--- src/rtl/mem_wb_stage_pkg.sv ---
// Shared widths, flush polarity, load-mask encodings and load FSM states for the MEM stage.
package mem_wb_stage_pkg;

  localparam int unsigned XLEN          = 32;
  localparam int unsigned RF_ADDR_WIDTH = 5;
  localparam logic [XLEN-1:0] ZEROWORD  = '0;
  localparam logic FLUSH                = 1'b1;

  localparam int unsigned L_MASK_W = 5;
  localparam int unsigned L_LB     = 0;
  localparam int unsigned L_LBU    = 1;
  localparam int unsigned L_LH     = 2;
  localparam int unsigned L_LHU    = 3;
  localparam int unsigned L_LW     = 4;

  localparam logic [L_MASK_W-1:0] LM_LB  = L_MASK_W'(1 << L_LB);
  localparam logic [L_MASK_W-1:0] LM_LBU = L_MASK_W'(1 << L_LBU);
  localparam logic [L_MASK_W-1:0] LM_LH  = L_MASK_W'(1 << L_LH);
  localparam logic [L_MASK_W-1:0] LM_LHU = L_MASK_W'(1 << L_LHU);
  localparam logic [L_MASK_W-1:0] LM_LW  = L_MASK_W'(1 << L_LW);

  typedef enum logic [1:0] {
    IDLE = 2'd0,
    WAIT = 2'd1,
    HAVE = 2'd2,
    DROP = 2'd3
  } ld_state_e;

endpackage

--- src/rtl/mem_wb_stage_load_align.sv ---
// Picks the addressed byte/half of a load word and sign- or zero-extends it.
module mem_wb_stage_load_align #(
  parameter int unsigned XLEN = 32
) (
  input  logic [XLEN-1:0] src,
  input  logic [1:0]      addr_2low,
  input  logic [4:0]      l_mask,
  output logic [XLEN-1:0] load_data_c
);
  import mem_wb_stage_pkg::LM_LB;
  import mem_wb_stage_pkg::LM_LBU;
  import mem_wb_stage_pkg::LM_LH;
  import mem_wb_stage_pkg::LM_LHU;
  import mem_wb_stage_pkg::LM_LW;

  logic [7:0]  byte_sel;
  logic [15:0] half_sel;

  // addr_2low[0] is ignored for halves: misaligned halves trap before MEM
  always_comb begin
    byte_sel    = src[{addr_2low, 3'b000} +: 8];
    half_sel    = src[{addr_2low[1], 4'b0000} +: 16];
    load_data_c = src;
    case (l_mask)
      LM_LB:   load_data_c = {{(XLEN-8){byte_sel[7]}}, byte_sel};
      LM_LBU:  load_data_c = {{(XLEN-8){1'b0}}, byte_sel};
      LM_LH:   load_data_c = {{(XLEN-16){half_sel[15]}}, half_sel};
      LM_LHU:  load_data_c = {{(XLEN-16){1'b0}}, half_sel};
      LM_LW:   load_data_c = src;
      default: load_data_c = src;
    endcase
  end

endmodule

--- src/rtl/mem_wb_stage.sv ---
// Memory-access stage: waits for load responses, aligns load data and holds the MEM/WB register.
module mem_wb_stage #(
  parameter int unsigned XLEN          = mem_wb_stage_pkg::XLEN,
  parameter int unsigned RF_ADDR_WIDTH = mem_wb_stage_pkg::RF_ADDR_WIDTH
) (
  input  logic                     clk,
  input  logic                     rst_n,
  input  logic                     pipe_flush,
  input  logic                     ex_mem_valid,
  output logic                     mem_allowin,
  input  logic                     wb_allowin,
  output logic                     mem_wb_valid,
  input  logic [XLEN-1:0]          mem_pc,
  input  logic [XLEN-1:0]          mem_inst,
  input  logic                     mem_req_rf,
  input  logic [RF_ADDR_WIDTH-1:0] mem_rf_waddr,
  input  logic [XLEN-1:0]          mem_alu_res,
  input  logic                     mem_is_load,
  input  logic [1:0]               mem_ls_addr_2low,
  input  logic [4:0]               mem_l_mask,
  input  logic                     ex2mem_exp_flag,
  input  logic                     ex2mem_inst_addr_misal,
  input  logic                     ex2mem_is_illg_inst,
  input  logic                     ex2mem_is_ecall_inst,
  input  logic                     ex2mem_is_ebreak_inst,
  input  logic                     dmem_rvalid,
  input  logic [XLEN-1:0]          dmem_rdata,
  output logic [XLEN-1:0]          wb_pc,
  output logic [XLEN-1:0]          wb_inst,
  output logic                     wb_req_rf,
  output logic [RF_ADDR_WIDTH-1:0] wb_rf_waddr,
  output logic [XLEN-1:0]          wb_rf_wdata,
  output logic                     mem2wb_exp_flag,
  output logic                     mem2wb_inst_addr_misal,
  output logic                     mem2wb_is_illg_inst,
  output logic                     mem2wb_is_ecall_inst,
  output logic                     mem2wb_is_ebreak_inst,
  output logic                     mem_fwd_valid,
  output logic [RF_ADDR_WIDTH-1:0] mem_fwd_waddr,
  output logic [XLEN-1:0]          mem_fwd_wdata,
  output logic                     mem_load_busy
);
  import mem_wb_stage_pkg::ld_state_e;
  import mem_wb_stage_pkg::IDLE;
  import mem_wb_stage_pkg::WAIT;
  import mem_wb_stage_pkg::HAVE;
  import mem_wb_stage_pkg::DROP;
  import mem_wb_stage_pkg::FLUSH;

  ld_state_e       state_q, state_d;
  logic            mem_valid_q;
  logic [XLEN-1:0] rdata_buf_q;
  logic [XLEN-1:0] load_src;
  logic [XLEN-1:0] load_data_c;
  logic [XLEN-1:0] mem_result;
  logic            flush, needs_data, mem_ready_go, enter_load;

  // An excepting load never issued a request, so it must not wait for one
  assign flush        = (pipe_flush == FLUSH);
  assign needs_data   = mem_is_load && !ex2mem_exp_flag;
  assign mem_ready_go = !needs_data || (state_q == HAVE) || ((state_q == WAIT) && dmem_rvalid);
  assign mem_allowin  = (state_q != DROP) && (!mem_valid_q || (mem_ready_go && wb_allowin));
  assign mem_wb_valid = mem_valid_q && mem_ready_go;
  assign enter_load   = ex_mem_valid && mem_allowin && needs_data;

  assign mem_fwd_valid = mem_valid_q && mem_req_rf && mem_ready_go;
  assign mem_fwd_waddr = mem_rf_waddr;
  assign mem_fwd_wdata = mem_result;
  assign mem_load_busy = mem_valid_q && mem_is_load && !mem_ready_go;

  assign load_src   = (state_q == HAVE) ? rdata_buf_q : dmem_rdata;
  assign mem_result = needs_data ? load_data_c : mem_alu_res;

  mem_wb_stage_load_align #(.XLEN(XLEN)) u_load_align (
    .src         (load_src),
    .addr_2low   (mem_ls_addr_2low),
    .l_mask      (mem_l_mask),
    .load_data_c (load_data_c)
  );

  // Load FSM next state; flush overrides every handshake
  always_comb begin
    state_d = state_q;
    if (flush) begin
      case (state_q)
        WAIT:    state_d = dmem_rvalid ? IDLE : DROP;
        HAVE:    state_d = IDLE;
        DROP:    state_d = dmem_rvalid ? IDLE : DROP;
        default: state_d = IDLE;
      endcase
    end else begin
      case (state_q)
        IDLE: if (enter_load) state_d = WAIT;
        WAIT: begin
          if (dmem_rvalid) state_d = wb_allowin ? (enter_load ? WAIT : IDLE) : HAVE;
        end
        HAVE: if (wb_allowin) state_d = enter_load ? WAIT : IDLE;
        DROP: if (dmem_rvalid) state_d = IDLE;
        default: state_d = IDLE;
      endcase
    end
  end

  always_ff @(posedge clk) begin
    if (!rst_n) begin
      state_q     <= IDLE;
      mem_valid_q <= 1'b0;
      rdata_buf_q <= '0;
    end else begin
      state_q <= state_d;
      if (flush)            mem_valid_q <= 1'b0;
      else if (mem_allowin) mem_valid_q <= ex_mem_valid;
      if (!flush && (state_q == WAIT) && dmem_rvalid && !wb_allowin) rdata_buf_q <= dmem_rdata;
    end
  end

  // MEM/WB pipeline register
  always_ff @(posedge clk) begin
    if (!rst_n || flush) begin
      wb_pc                  <= '0;
      wb_inst                <= '0;
      wb_req_rf              <= 1'b0;
      wb_rf_waddr            <= '0;
      wb_rf_wdata            <= '0;
      mem2wb_exp_flag        <= 1'b0;
      mem2wb_inst_addr_misal <= 1'b0;
      mem2wb_is_illg_inst    <= 1'b0;
      mem2wb_is_ecall_inst   <= 1'b0;
      mem2wb_is_ebreak_inst  <= 1'b0;
    end else if (mem_wb_valid && wb_allowin) begin
      wb_pc                  <= mem_pc;
      wb_inst                <= mem_inst;
      wb_req_rf              <= mem_req_rf;
      wb_rf_waddr            <= mem_rf_waddr;
      wb_rf_wdata            <= mem_result;
      mem2wb_exp_flag        <= ex2mem_exp_flag;
      mem2wb_inst_addr_misal <= ex2mem_inst_addr_misal;
      mem2wb_is_illg_inst    <= ex2mem_is_illg_inst;
      mem2wb_is_ecall_inst   <= ex2mem_is_ecall_inst;
      mem2wb_is_ebreak_inst  <= ex2mem_is_ebreak_inst;
    end
  end

endmodule

--- config.mk ---
export PLATFORM = asap7
export DESIGN_NAME = mem_wb_stage
export DESIGN_NICKNAME = d
export VERILOG_FILES = /design/src/rtl/mem_wb_stage_pkg.sv /design/src/rtl/mem_wb_stage_load_align.sv /design/src/rtl/mem_wb_stage.sv
export SDC_FILE = /design/constraint.sdc
export NUM_CORES = 1
export LEC_CHECK = 0
export ABC_CLOCK_PERIOD_IN_PS = 1531
export BUFFER_PORTS_ARGS = -buffer_cell BUFx2_ASAP7_75t_R
export CAP_MARGIN = 20
export CORE_AREA = 1 1 20.8 21
export CORNER = WC
export DETAILED_ROUTE_END_ITERATION = 6
export DIE_AREA = 0 0 21.8 22
export PLACE_DENSITY = 0.59
export SLEW_MARGIN = 10
export SYNTH_ARGS = -nofsm -noshare
export SYNTH_HDL_FRONTEND = slang
export SYNTH_HIERARCHICAL = 1
export SYNTH_MINIMUM_KEEP_SIZE = 0
export SYNTH_SLANG_ARGS = --single-unit
--- constraint.sdc ---
# times in ps, capacitances in fF
create_clock -name clk -period 1531 [get_ports clk]
set_clock_uncertainty 10 [all_clocks]
set_input_delay 382.75 -clock clk [delete_from_list [all_inputs] [get_ports clk]]
set_output_delay 382.75 -clock clk [all_outputs]
set_load 2 [all_outputs]
# Word-level counts from Yosys, hierarchy flattened
# Index checks and enable logic that the tools add are counted.
# word_totals
register_bits,142
in_bits,153
out_inout_bits,148
word_cells,71
# classes
n_eq_ne,12
shift,2
muxes,13
bitwise_logic,1
n_reduce_logical,30
# op_table
cell,count
$pmux 32 s4,1
$mux 32,2
$shiftx 32x6->16,1
$shiftx 32x6->8,1
$mux 2,8
$logic_and 1x1->1,15
$ne 3x3->1 const B,4
$pmux 2 s4,1
$logic_not 1->1,7
$eq 5x1->1 const B,1
$eq 5x2->1 const B,1
$eq 5x3->1 const B,1
$eq 5x4->1 const B,1
$eq 2x2->1 const B,2
$logic_or 1x1->1,4
$reduce_and 4->1,1
$reduce_or 2->1,2
$eq 2x1->1 const B,1
$logic_not 2->1,1
$ne 2x2->1 const B,1
$mux 1,1
$not 1->1,1

# Depth between registers and ports, before layout
# Gate-level depths: netlist of run 1.
# depth
ltp_word,15
depth_mapped,16
mapped_depth_nobuf,12

# Hierarchy
# Netlist of run 1, hierarchy kept.
# by_module_without_submodules
mod,instances,cells_each,area_each_um2,seq_area_each_um2
mem_wb_stage,1,898,105.924,41.407
mem_wb_stage_load_align,1,94,10.191,0.000

# Least setup slack after synthesis of run 1
# No wires, ideal clock.
# synth_path
path_type,in2out
startpoint,in dmem_rdata[31]
endpoint,out mem_fwd_wdata[17]
arrival_ps,741.7
t_required_ps,1138.2
slack_ps,396.6
stages,9
path_buffers,1
cell_sequence,AO21x1 > AND2x4 > AOI21x1 > AOI211x1 > AO21x2 > BUFx6f > AO21x2 > AND3x1 > AO21x1
# synth_between
elab_chain_len,4
elab_cells_between_ends,5
classes_between,shift: 2; mux: 3
# synth_lines
item,line,rtl
"start, declared",mem_wb_stage.sv:27,"input logic [XLEN-1:0] dmem_rdata,"
$mux 32 (*),mem_wb_stage.sv:71,assign load_src = (state_q == HAVE) ? rdata_buf_q : dmem_rdata;
$shiftx 32x6->16 / $shiftx 32x6->8 (equally long branches),"mem_wb_stage_load_align.sv:22, mem_wb_stage_load_align.sv:21",
$pmux 32 s4 (*),mem_wb_stage_load_align.sv:24,case (l_mask)
named net load_data_c[17],mem_wb_stage.sv:54,logic [XLEN-1:0] load_data_c;
$mux 32 (*),mem_wb_stage.sv:72,assign mem_result = needs_data ? load_data_c : mem_alu_res;
"end, declared",mem_wb_stage.sv:40,"output logic [XLEN-1:0] mem_fwd_wdata,"
# The timed path passes the listed nets; every way through them passes the cells marked *.

# Final worst setup path of run 1
# layout_path
startpoint,reg state_q[0]
endpoint,out mem_fwd_wdata[28]
# layout_between
elab_chain_len,5
elab_cells_between_ends,6
classes_between,eq/ne: 1; shift: 2; mux: 3
# layout_lines
item,line,rtl
"start, declared",mem_wb_stage.sv:50,"ld_state_e state_q, state_d;"
"start signal, assigned",mem_wb_stage.sv:110,state_q <= state_d;
$eq 2x2->1 (*),mem_wb_stage.sv:71,
$mux 32 (*),mem_wb_stage.sv:71,
named net load_src[15],mem_wb_stage.sv:53,logic [XLEN-1:0] load_src;
$shiftx 32x6->16 / $shiftx 32x6->8 (equally long branches),"mem_wb_stage_load_align.sv:22, mem_wb_stage_load_align.sv:21",
$pmux 32 s4 (*),mem_wb_stage_load_align.sv:24,
named net load_data_c[28],mem_wb_stage.sv:54,
$mux 32 (*),mem_wb_stage.sv:72,
# Marked as above.

==> run_results.csv, run 1 <==
group,metric,value,unit
synthesis,post_synth_instance_area,116,um^2
synthesis,synthSimpleGateAreaFrac,19.2,%
clock_tree,clk_pin_slew,24,ps
clock_tree,tritoncts,"done",
floorplanning,width_of_the_die,21.8,um
timing,worst-slew-pin-transition,252,ps
route,route.vias.total,8697,
clock_tree,htree_num_levels,4,
synthesis,ys.warnings.count,33,
synthesis,synth_sequential_area_ratio,35.7,%
timing,timing.max_slew.rel_slack,21.1,%
timing,final_min_period_over_clock_period,88.6,%
route,route.detailed.drc,0,
synthesis,synth.distinct_cells,33,
place,dp_cells,1236,
synthesis,synth_comb_area_leader,"compound AO/OA/AOI/OAI gates",
route,drt-vias-per-instance,6.86,
synthesis,share_of_the_synthesized_netlist_area_taken_by_xor_and_xnor_gates,0.276,%
place,port_buffers,300,
layout,seq_area,41.4,um^2
floorplanning,die_outline_area,480,um^2
place,detailedPlace.worstSlack,242,ps
clock_tree,post_cts.repair.setup_buffers,0,
synthesis,postSynthRegisterBits,142,
clock_tree,postCtsHoldBufs,0,
critical_path,worst-endpoint-arrival,963,ps
clock_tree,worstSkewPairLatency,128,ps
critical_path,worst-path-max-fanout,39,
layout,synthToLayoutAreaGrowth,14.2,%
route,drt_first_pass_iters,4,
power_and_ir_drop,worst_ir_drop_vdd,0.701,mV
synthesis,mappedNetlistNets,1145,
critical_path,cp-startpoint,"state_q[0]$_SDFFE_PN0P_",
timing,finalMaxSlewViolations,0,
clock_tree,sink_count,142,
route,drtAntennaViolNets,0,
synthesis,yosys-top-cells-area,"DFFHQNx1, OA211x2, NAND2x1",
timing,max_clock_freq,738,MHz
global_route,grt.total_usage,7.85,%
power_and_ir_drop,power.density_cell_area,1680,nW/um^2
critical_path,required,1138,ps
floorplanning,die_height,22,um
clock_tree,clock_tree.root_cell,"BUFx4",
layout,filler_cell_count,1839,
floorplanning,fp-row-count,73,
synthesis,synth.avg_cell_area,0.117,um^2
status,status,"finished clean",
layout,num_antenna_cells,0,
route,wirelength_m2,1.28,mm
place,placed_area,126,um^2
synthesis,synth-adder-area-share,0.113,%
synthesis,postSynth.asyncResetShare,0,%
synthesis,syn_inst,992,
critical_path,critical_path_class,"flip-flop to primary output",
critical_path,regToRegStartpoint,"state_q[0]$_SDFFE_PN0P_",
floorplanning,core_area,390,um^2
global_route,first_pass_grt_wire_length,4.61,mm
critical_path,setup_slack_of_the_worst_register_to_register_path,663,ps
timing,post-route-worst-setup-slack,175,ps
critical_path,reg2reg_depth,11,
synthesis,synthFlopType,"DFFHQNx1",
synthesis,yosys-top-cells-count,"NAND2x1, DFFHQNx1, OA211x2",
timing,hold_viol,0,
global_route,grt_remaining_overflow,0,
critical_path,critical_path.startpoint_type,"flip-flop",
clock_tree,cts_inserted_buffers,17,
layout,multi_input_area,51.9,um^2
synthesis,yosysTopAreaCell,"DFFHQNx1",
timing,fin_setup_tns,0,ps
critical_path,worst_r2r_endpoint,"wb_rf_wdata[28]$_SDFFE_PP0P_",
timing,setup_repair_after_global_routing_missed_its_margin,"false",
synthesis,synthMostInstantiatedCell,"NAND2x1",
worst_hold_path,hold_start,"mem2wb_exp_flag$_SDFFE_PP0P_",
clock_tree,cts_repair_resize_count,0,
timing,report.final.setup_viol,0,
critical_path,crit_end,"mem_fwd_wdata[28]",
timing,finalCriticalPeriod,1356,ps
global_route,largest_net_degree_at_the_start_of_global_routing,93,
synthesis,synth_compound_gate_area_share,25.1,%
layout,layoutNonFillerInstCount,1268,
clock_tree,ctsLongestPathBuffers,2,
floorplanning,initial_utilization,29.8,%
power_and_ir_drop,leak,1840,nW
route,finalWirelength,3.16,mm
route,initialDrtViolationCount,222,
global_route,vias_in_the_first_global_route,7859,
floorplanning,io-pin-count,301,
synthesis,synth_top_area_share,35.7,%
worst_hold_path,worst_hold_path_type,"flip-flop to flip-flop",
critical_path,timing.critical_path.to_type,"primary output",
place,gp_routability_congestion,0.564,
layout,final_nets,1263,
route,route.m3.wl,1.31,mm
place,hpwl,2.43,mm
layout,final_instance_area,133,um^2
route,sum_of_m4_wire_segment_lengths_after_detailed_routing,349,um
route,post_drt_wl_per_cell,2.49,um
job,max_cap_violations,0,
layout,final_layout_size_suffix_gt1_share,46.3,%
power breakdown:
group | total [mW] | internal (mW) | switching, mW
Combinational | 0.0319 | 0.0150 | 0.0156
Clock | 0.101 | 0.0642 | 0.0369
Sequential | 0.0894 | 0.0883 | 0.000821
stage by stage:
step | hold slack, ps | util [%] | total power [mW]
after detailed placement | 113 | 32.3 | 0.124
after global placement | 113 | 32.3 | 0.124
final | 114 | 34.1 | 0.223
after floorplan | 131 | - | 0.114
after CTS | 114 | 33.9 | 0.225
after global routing | 116 | 34.1 | 0.229
layout by cell type, fill, tap and decap left out, types with 11 or more instances in the layout:
cell type,Yosys,routed
AO21x2,11,11
AND3x1,41,41
AO21x1,79,79
BUFx2,119,304
AO221x1,16,16
DFFHQNx1,142,142
AND2x2,13,13
OA211x2,140,140
INVx1,120,120
NAND2x1,143,143
BUFx10,0,18
NOR2x1,36,36
logic make-up (layout without fill, tap and decap cells):
kind of cell             count (synthesis)  count (layout)
AO/OA/AOI/OAI                          263             263
XOR/XNOR                                 2               2
adder cells (fa/ha/maj)                  1               1
buffers and inverters                  333             463
flip-flops                             142             142
AND/OR/NAND/NOR                        251             251
registers in the layout, summed over array words and instances (netlist names), 2 cells and up:
signal       count
rdata_buf_q     32
wb_inst         32
wb_pc           32
wb_rf_wdata     32
wb_rf_waddr      5
state_q          2
worst min-delay path by stage:
| stage | endpoint | slack, ps | cells after the start |
|---|---|---|---|
| floorplan | state_q[0]$_SDFFE_PN0P_ | 131 | 3 |
| finish | mem2wb_exp_flag$_SDFFE_PP0P_ | 114 | 2 |
| CTS | mem2wb_exp_flag$_SDFFE_PP0P_ | 114 | 2 |
| detailed placement | mem2wb_exp_flag$_SDFFE_PP0P_ | 113 | 2 |
| global route | wb_inst[29]$_SDFFE_PP0P_ | 116 | 2 |
| global placement | wb_pc[6]$_SDFFE_PP0P_ | 113 | 2 |
cell type report:
| cell class | count | share of cell area [%] |
|---|---|---|
| multi-input combinational | 517 | 39.1 |
| sequential | 142 | 31.2 |
| timing repair buffer | 310 | 17.5 |
| clock inverter | 6 | 0.616 |
| inverter | 122 | 4.04 |
| tap | 146 | 3.21 |
| clock buffer | 25 | 4.31 |
routing by layer:
metal | share of wire, % | track usage, % | vias to the layer above
M4 | 11 | 3.96 | 178
M7 | 0 | 0 | -
M2 | 40 | 17.8 | 4518
M3 | 41 | 13.3 | 595
M5 | 7.4 | 3.98 | 0
M1 | - | - | 3406
M6 | 0 | 0 | 0
worst max-delay path, cell delays in order (launching register included):
cell,delay (ps)
DFFHQNx1,125
NAND2x1,119
BUFx3,122
NOR2x1,39
AO21x1,50
AOI21x1,30
AOI211x1,80
AO21x2,94
AO21x2,53
AND3x1,27
AO21x1,38
BUFx2,37
No activity file was read; power rests on OpenSTA's default activity.
==> run 2, diff against run 1 <==
--- a/config.mk
+++ b/config.mk
@@ -8,11 +8,12 @@
 export ABC_CLOCK_PERIOD_IN_PS = 1531
 export BUFFER_PORTS_ARGS = -buffer_cell BUFx2_ASAP7_75t_R
 export CAP_MARGIN = 20
-export CORE_AREA = 1 1 20.8 21
+export CORE_AREA = 1 1 17.2 17.4
 export CORNER = WC
+export CTS_BUF_LIST = BUFx8_ASAP7_75t_R
 export DETAILED_ROUTE_END_ITERATION = 6
-export DIE_AREA = 0 0 21.8 22
-export PLACE_DENSITY = 0.59
+export DIE_AREA = 0 0 18.2 18.4
+export PLACE_DENSITY = 0.78
 export SLEW_MARGIN = 10
 export SYNTH_ARGS = -nofsm -noshare
 export SYNTH_HDL_FRONTEND = slang
==> run 2 against run 1 <==
Utilization grew 16 points; critical endpoint is now mem_fwd_wdata[29]; highest routed layer unchanged; flip-flop and latch count unchanged; largest cell class unchanged; first-iteration DRC count rose by 39%; non-clock buffer count is 2 lower.
==> run_results.csv, run 2 (synthesis gave the netlist of run 1 again) <==
group,metric,value,unit
timing,hold_viol,0,
power_and_ir_drop,leak,1780,nW
power_and_ir_drop,post-layout-total-power,0.198,mW
critical_path,regToRegStartpoint,"state_q[1]$_SDFFE_PN0P_",
power_and_ir_drop,power.density_cell_area,1510,nW/um^2
timing,final_min_period_over_clock_period,84.6,%
timing,fin_setup_tns,0,ps
critical_path,setup_slack_of_the_worst_register_to_register_path,714,ps
clock_tree,htree_num_levels,4,
floorplanning,io-pin-count,301,
critical_path,path_cells,"BUFx2 > INVx1 > AOI211x1 > AOI211x1 > AO21x2 > AO21x2 > AND3x1 > AO21x1 > BUFx2",
critical_path,timing.critical_path.to_type,"primary output",
layout,final_common_cell,"BUFx2",
clock_tree,clk_pin_slew,26,ps
critical_path,crit_slowest_cell,"AO21x2",
place,placed_area,125,um^2
clock_tree,cts_inserted_buffers,17,
route,initialDrtViolationCount,309,
layout,synthToLayoutAreaGrowth,13.0,%
layout,filler_cell_count,1358,
floorplanning,die_outline_area,335,um^2
route,drt-vias-per-instance,7.09,
timing,report.final.setup_viol,0,
global_route,largest_net_degree_at_the_start_of_global_routing,81,
critical_path,worst-path-max-fanout,16,
timing,finalMaxSlewViolations,0,
global_route,vias_in_the_first_global_route,7915,
place,dp_cells,1209,
critical_path,worst-endpoint-arrival,903,ps
timing,worst-slew-pin-transition,271,ps
critical_path,reg2reg_depth,13,
route,post_drt_wl_per_cell,2.37,um
clock_tree,tritoncts,"done",
floorplanning,fp-row-count,60,
timing,max_clock_freq,772,MHz
floorplanning,width_of_the_die,18.2,um
layout,layoutNonFillerInstCount,1241,
route,route.m3.wl,1.28,mm
critical_path,critical-path-max-stage-delay,94,ps
floorplanning,die_height,18.4,um
route,route.detailed.drc,0,
route,drt_first_pass_iters,4,
layout,utilization,50.2,%
critical_path,worst_r2r_endpoint,"wb_rf_wdata[26]$_SDFFE_PP0P_",
layout,final_nets,1261,
route,top_layer,"M5",
timing,setup_repair_after_global_routing_missed_its_margin,"false",
critical_path,cp.buffers_inverters,3,
timing,timing.max_slew.rel_slack,15.4,%
layout,num_antenna_cells,0,
worst_hold_path,worst_hold_end,"wb_rf_wdata[25]$_SDFFE_PP0P_",
clock_tree,ctsLongestPathBuffers,2,
route,sum_of_m4_wire_segment_lengths_after_detailed_routing,412,um
place,gp_routability_congestion,0.569,
place,hpwl,2.24,mm
route,wirelength_m2,1.07,mm
critical_path,required,1138,ps
floorplanning,initial_utilization,44.4,%
global_route,grt.total_usage,10.1,%
clock_tree,cts_repair_resize_count,0,
clock_tree,worstSkewPairLatency,93,ps
critical_path,critical_path.startpoint_type,"input pin",
route,route.vias.total,8804,
worst_hold_path,hold_start,"wb_rf_wdata[25]$_SDFFE_PP0P_",
clock_tree,postCtsHoldBufs,0,
layout,final_instance_area,131,um^2
clock_tree,sink_count,142,
route,finalWirelength,2.94,mm
critical_path,critical_path_class,"input pin to primary output",
route,drtAntennaViolNets,0,
power_and_ir_drop,worst_ir_drop_vdd,0.693,mV
clock_tree,post_cts.repair.setup_buffers,0,
timing,finalCriticalPeriod,1296,ps
global_route,first_pass_grt_wire_length,4.30,mm
worst_hold_path,worst_hold_path.num_cells,2,
place,port_buffers,300,
worst_hold_path,worst_hold_path_type,"flip-flop to flip-flop",
status,status,"finished clean",
clock_tree,clock_tree.root_cell,"BUFx8",
global_route,grt_remaining_overflow,0,
job,max_cap_violations,0,
layout,most_frequent_cells_in_the_layout,"BUFx2, NAND2x1, DFFHQNx1, OA211x2, INVx1",
floorplanning,core_area,262,um^2
layout,final_layout_size_suffix_gt1_share,46.3,%
critical_path,worst_path_dominant_cell_family,"compound AO/OA/AOI/OAI gates",
-- run 2: final cells by class --
| cell class | count | area, um^2 | area share [%] |
|---|---|---|---|
| timing repair buffer | 308 | 22.6 | 17.2 |
| multi-input combinational | 517 | 51.9 | 39.5 |
| clock inverter | 15 | 3.53 | 2.69 |
| tap | 120 | 3.50 | 2.67 |
| sequential | 142 | 41.4 | 31.5 |
| inverter | 122 | 5.37 | 4.09 |
| clock buffer | 17 | 2.97 | 2.27 |
-- run 2: report_power, final --
part	switching [mW]	internal, mW	total, mW	leakage, nW
clock network	0.0417	0.0354	0.0772	86.8
registers	0.000829	0.0880	0.0892	359
logic	0.0154	0.0149	0.0316	1340
-- run 2: worst max-delay path by stage --
| stage | startpoint | endpoint | slack (ps) | cells after the start |
|---|---|---|---|---|
| final | mem_ls_addr_2low[1] | mem_fwd_wdata[29] | 235 | 9 |
| after global routing | mem_ls_addr_2low[1] | mem_fwd_wdata[29] | 219 | 9 |
| after CTS | mem_ls_addr_2low[1] | mem_fwd_wdata[29] | 245 | 9 |
| after detailed placement | mem_ls_addr_2low[1] | mem_fwd_wdata[29] | 245 | 9 |
| after global placement | mem_ls_addr_2low[1] | mem_fwd_wdata[23] | 261 | 9 |
| after floorplan | dmem_rdata[31] | mem_fwd_wdata[17] | 397 | 9 |
-- run 2: per-layer routing --
metal / vias up / GRT usage [%]
M1: 3403 / -
M2: 4571 / 22.9
M3: 656 / 18.7
M4: 174 / 4.39
M5: 0 / 4.10
M6: 0 / 0
M7: - / 0
-- run 2: worst reg2reg max path, stage delays in order (launching register included) --
cell and delay, ps:
DFFHQNx1 107, INVx2 33, NAND2x1 33, BUFx5 96, NOR2x1 62, AO21x1 53, AND2x4 40, AOI21x1 26
AOI211x1 77, AO21x2 97, AO21x2 58, AND3x1 27, AO21x1 37, OA211x2 50
-- run 2: per-stage QoR --
step	hold slack [ps]	worst slack, ps
after floorplan	131	397
after global placement	113	261
after detailed placement	113	245
after CTS	114	245
after global routing	116	219
final	114	235
==> run 3, diff against run 2 <==
--- a/config.mk
+++ b/config.mk
@@ -5,15 +5,16 @@
 export SDC_FILE = /design/constraint.sdc
 export NUM_CORES = 1
 export LEC_CHECK = 0
-export ABC_CLOCK_PERIOD_IN_PS = 1531
+export ABC_AREA = 1
+export ABC_CLOCK_PERIOD_IN_PS = 1150
 export BUFFER_PORTS_ARGS = -buffer_cell BUFx2_ASAP7_75t_R
 export CAP_MARGIN = 20
-export CORE_AREA = 1 1 17.2 17.4
+export CORE_AREA = 1 1 17.6 17.8
 export CORNER = WC
 export CTS_BUF_LIST = BUFx8_ASAP7_75t_R
 export DETAILED_ROUTE_END_ITERATION = 6
-export DIE_AREA = 0 0 18.2 18.4
-export PLACE_DENSITY = 0.78
+export DIE_AREA = 0 0 18.6 18.8
+export PLACE_DENSITY = 0.8
 export SLEW_MARGIN = 10
 export SYNTH_ARGS = -nofsm -noshare
 export SYNTH_HDL_FRONTEND = slang
==> constraint.sdc (replaced) <==
# times in ps, capacitances in fF
create_clock -name clk -period 1150 [get_ports clk]
set_clock_uncertainty 10 [all_clocks]
set_input_delay 287.5 -clock clk [delete_from_list [all_inputs] [get_ports clk]]
set_output_delay 287.5 -clock clk [all_outputs]
set_load 2 [all_outputs]
==> run 3 against run 2 <==
Clock power grew 32%; total power grew 50%; largest cell class unchanged; critical path type is now flip-flop to primary output; largest power group unchanged; die area grew 4.4%; global-route usage grew 0.43 points; wire length grew 6.8%; highest routed layer unchanged; clock-buffer cell count is the same.
==> run_results.csv, run 3 <==
group,metric,value,unit
place,port_buffers,300,
clock_tree,postCtsHoldBufs,0,
critical_path,critical_path.startpoint_type,"flip-flop",
synthesis,yosysTopAreaCell,"DFFHQNx1",
floorplanning,die_height,18.8,um
critical_path,worst_path_dominant_cell_family,"simple AND/OR/NAND/NOR gates",
layout,filler_cell_count,1419,
clock_tree,clk_pin_slew,28,ps
synthesis,synthFlopType,"DFFHQNx1",
synthesis,post_synth_instance_area,122,um^2
layout,final_instance_area,145,um^2
layout,synthToLayoutAreaGrowth,19.1,%
timing,hold_viol,0,
critical_path,setup_slack_of_the_worst_register_to_register_path,264,ps
global_route,largest_net_degree_at_the_start_of_global_routing,100,
clock_tree,cts_repair_resize_count,0,
layout,multi_input_area,64.3,um^2
clock_tree,tritoncts,"done",
floorplanning,fp-row-count,61,
place,detailedPlace.worstSlack,109,ps
place,placed_area,139,um^2
global_route,grt_remaining_overflow,0,
critical_path,worst-path-max-fanout,21,
timing,fin_setup_tns,0,ps
clock_tree,htree_num_levels,4,
synthesis,synth.distinct_cells,26,
critical_path,cp.buffers_inverters,2,
route,drtAntennaViolNets,0,
synthesis,synthMostInstantiatedCell,"OA21x2",
timing,report.final.setup_viol,0,
layout,num_antenna_cells,0,
timing,finalMaxSlewViolations,0,
route,finalWirelength,3.14,mm
route,route.m3.wl,1.38,mm
place,gp_routability_congestion,0.570,
layout,seq_area,41.4,um^2
synthesis,postSynthRegisterBits,142,
timing,worst-slew-pin-transition,309,ps
floorplanning,initial_utilization,44.7,%
clock_tree,clock_tree.root_cell,"BUFx8",
timing,finalCriticalPeriod,1111,ps
floorplanning,core_area,272,um^2
synthesis,postSynth.asyncResetShare,0,%
layout,final_layout_size_suffix_gt1_share,50.3,%
floorplanning,io-pin-count,301,
clock_tree,worstSkewPairLatency,92,ps
timing,timing.max_slew.rel_slack,3.47,%
power_and_ir_drop,leak,1960,nW
worst_hold_path,worst_hold_end,"wb_rf_wdata[31]$_SDFFE_PP0P_",
synthesis,ys.warnings.count,33,
critical_path,worst_r2r_endpoint,"wb_rf_wdata[9]$_SDFFE_PP0P_",
timing,max_clock_freq,900,MHz
critical_path,worst-endpoint-arrival,814,ps
status,status,"finished clean",
critical_path,crit_slowest_cell,"DFFHQNx1",
global_route,grt.total_usage,10.6,%
synthesis,synth.avg_cell_area,0.117,um^2
layout,utilization,53.3,%
job,max_cap_violations,0,
timing,post-route-worst-setup-slack,38.6,ps
clock_tree,ctsLongestPathBuffers,2,
global_route,vias_in_the_first_global_route,8700,
clock_tree,sink_count,142,
floorplanning,width_of_the_die,18.6,um
place,hpwl,2.37,mm
timing,setup_repair_after_global_routing_missed_its_margin,"false",
synthesis,mappedNetlistNets,1195,
worst_hold_path,worst_hold_path_type,"flip-flop to flip-flop",
critical_path,reg2reg_depth,9,
route,sum_of_m4_wire_segment_lengths_after_detailed_routing,412,um
critical_path,critical-path-max-stage-delay,142,ps
synthesis,yosys-top-cells-area,"DFFHQNx1, OA21x2, NAND2x1",
synthesis,synth_sequential_area_ratio,34.0,%
critical_path,timing.critical_path.to_type,"primary output",
timing,whs,90.7,ps
synthesis,syn_inst,1042,
layout,most_frequent_cells_in_the_layout,"BUFx2, OA21x2, DFFHQNx1, INVx1, NAND2x1",
route,initialDrtViolationCount,266,
floorplanning,die_outline_area,350,um^2
critical_path,regToRegStartpoint,"state_q[0]$_SDFFE_PN0P_",
worst_hold_path,hold_start,"wb_rf_wdata[31]$_SDFFE_PP0P_",
power_and_ir_drop,worst_ir_drop_vdd,1.30,mV
clock_tree,cts_inserted_buffers,17,
critical_path,critical_path_class,"flip-flop to primary output",
global_route,first_pass_grt_wire_length,4.71,mm
route,route.detailed.drc,0,
worst_hold_path,worst_hold_path.num_cells,2,
critical_path,path_cells,"NAND2x2 > NOR2x1 > AO21x1 > INVx1 > AOI21x1 > NAND2x1 > AOI21x1 > NOR2x2 > NAND2x1 > AND3x1 > AO21x1 > BUFx2",
route,drt-vias-per-instance,6.91,
route,wirelength_m2,1.16,mm
power_and_ir_drop,power.density_cell_area,2050,nW/um^2
layout,final_common_cell,"BUFx2",
critical_path,required,853,ps
route,route.vias.total,9636,
layout,final_nets,1413,
synthesis,synth_top_area_share,34.0,%
timing,final_min_period_over_clock_period,96.6,%
clock_tree,post_cts.repair.setup_buffers,0,
route,drt_first_pass_iters,4,
route,post_drt_wl_per_cell,2.25,um
synthesis,yosys-top-cells-count,"OA21x2, DFFHQNx1, INVx1",
run 3: cell count changes after synthesis, sizes merged, moves of 16 or more:
cell and change:
AO21 -16, AO221 -16, INV +21, AOI21 +19, NAND2 -25, NOR2 +40
OAI21 +22, OA211 -108, BUF -96, OA21 +222, NAND3 +17
run 3: routing by layer:
metal | GRT usage (%) | part of all wire (%)
M2 | 24.5 | 37
M3 | 19.5 | 44
M4 | 4.58 | 13
M5 | 3.58 | 5.8
M6 | 0 | 0
M7 | 0 | 0
run 3: report_power, final:
| group | internal (mW) | switching [mW] | leakage, nW |
|---|---|---|---|
| Sequential | 0.119 | 0.00251 | 360 |
| Combinational | 0.0315 | 0.0393 | 1510 |
| Clock | 0.0470 | 0.0551 | 86.8 |
run 3: layout make-up:
cell class              instances  area share (%)
clock buffers                  17            2.05
clock inverters                15            2.25
repair buffers                314            15.9
multi-input cells             642            44.3
well taps                     122            2.45
flip-flops and latches        142            28.6
inverters                     143            4.45
run 3: how the worst max path moves through the flow:
stage                                    to               startpoint  depth (start not counted)
after detailed placement  mem_fwd_wdata[28]            mem_l_mask[1]                          9
after global routing      mem_fwd_wdata[30]  state_q[0]$_SDFFE_PN0P_                         12
after global placement    mem_fwd_wdata[28]            mem_l_mask[1]                          9
after CTS                 mem_fwd_wdata[30]  state_q[0]$_SDFFE_PN0P_                         12
after floorplan           mem_fwd_wdata[29]            dmem_rdata[7]                         10
final                     mem_fwd_wdata[30]  state_q[0]$_SDFFE_PN0P_                         12
run 3: worst register-to-register path, delay by kind of cell, from the launching register on:
family | cells | stage delay (ps)
buf+inv | 3 | 382
simple gates | 5 | 285
flops | 1 | 142
compound gates | 1 | 62
run 3: kinds of logic after synthesis:
| kind of cell | Yosys count | synth area share [%] |
|---|---|---|
| AOI/OAI and AO/OA | 373 | 31.3 |
| xor gates and xnor gates | 2 | 0.264 |
| buffers and inverters | 258 | 13.1 |
| DFF | 142 | 34.0 |
| and+or+nand+nor | 267 | 21.3 |
run 3: stage by stage:
step	std cells	power, mW
finish	1395	0.297
global route	1395	0.305
CTS	1395	0.298
detailed placement	1363	0.199
global placement	1363	0.198
floorplan	1042	0.184
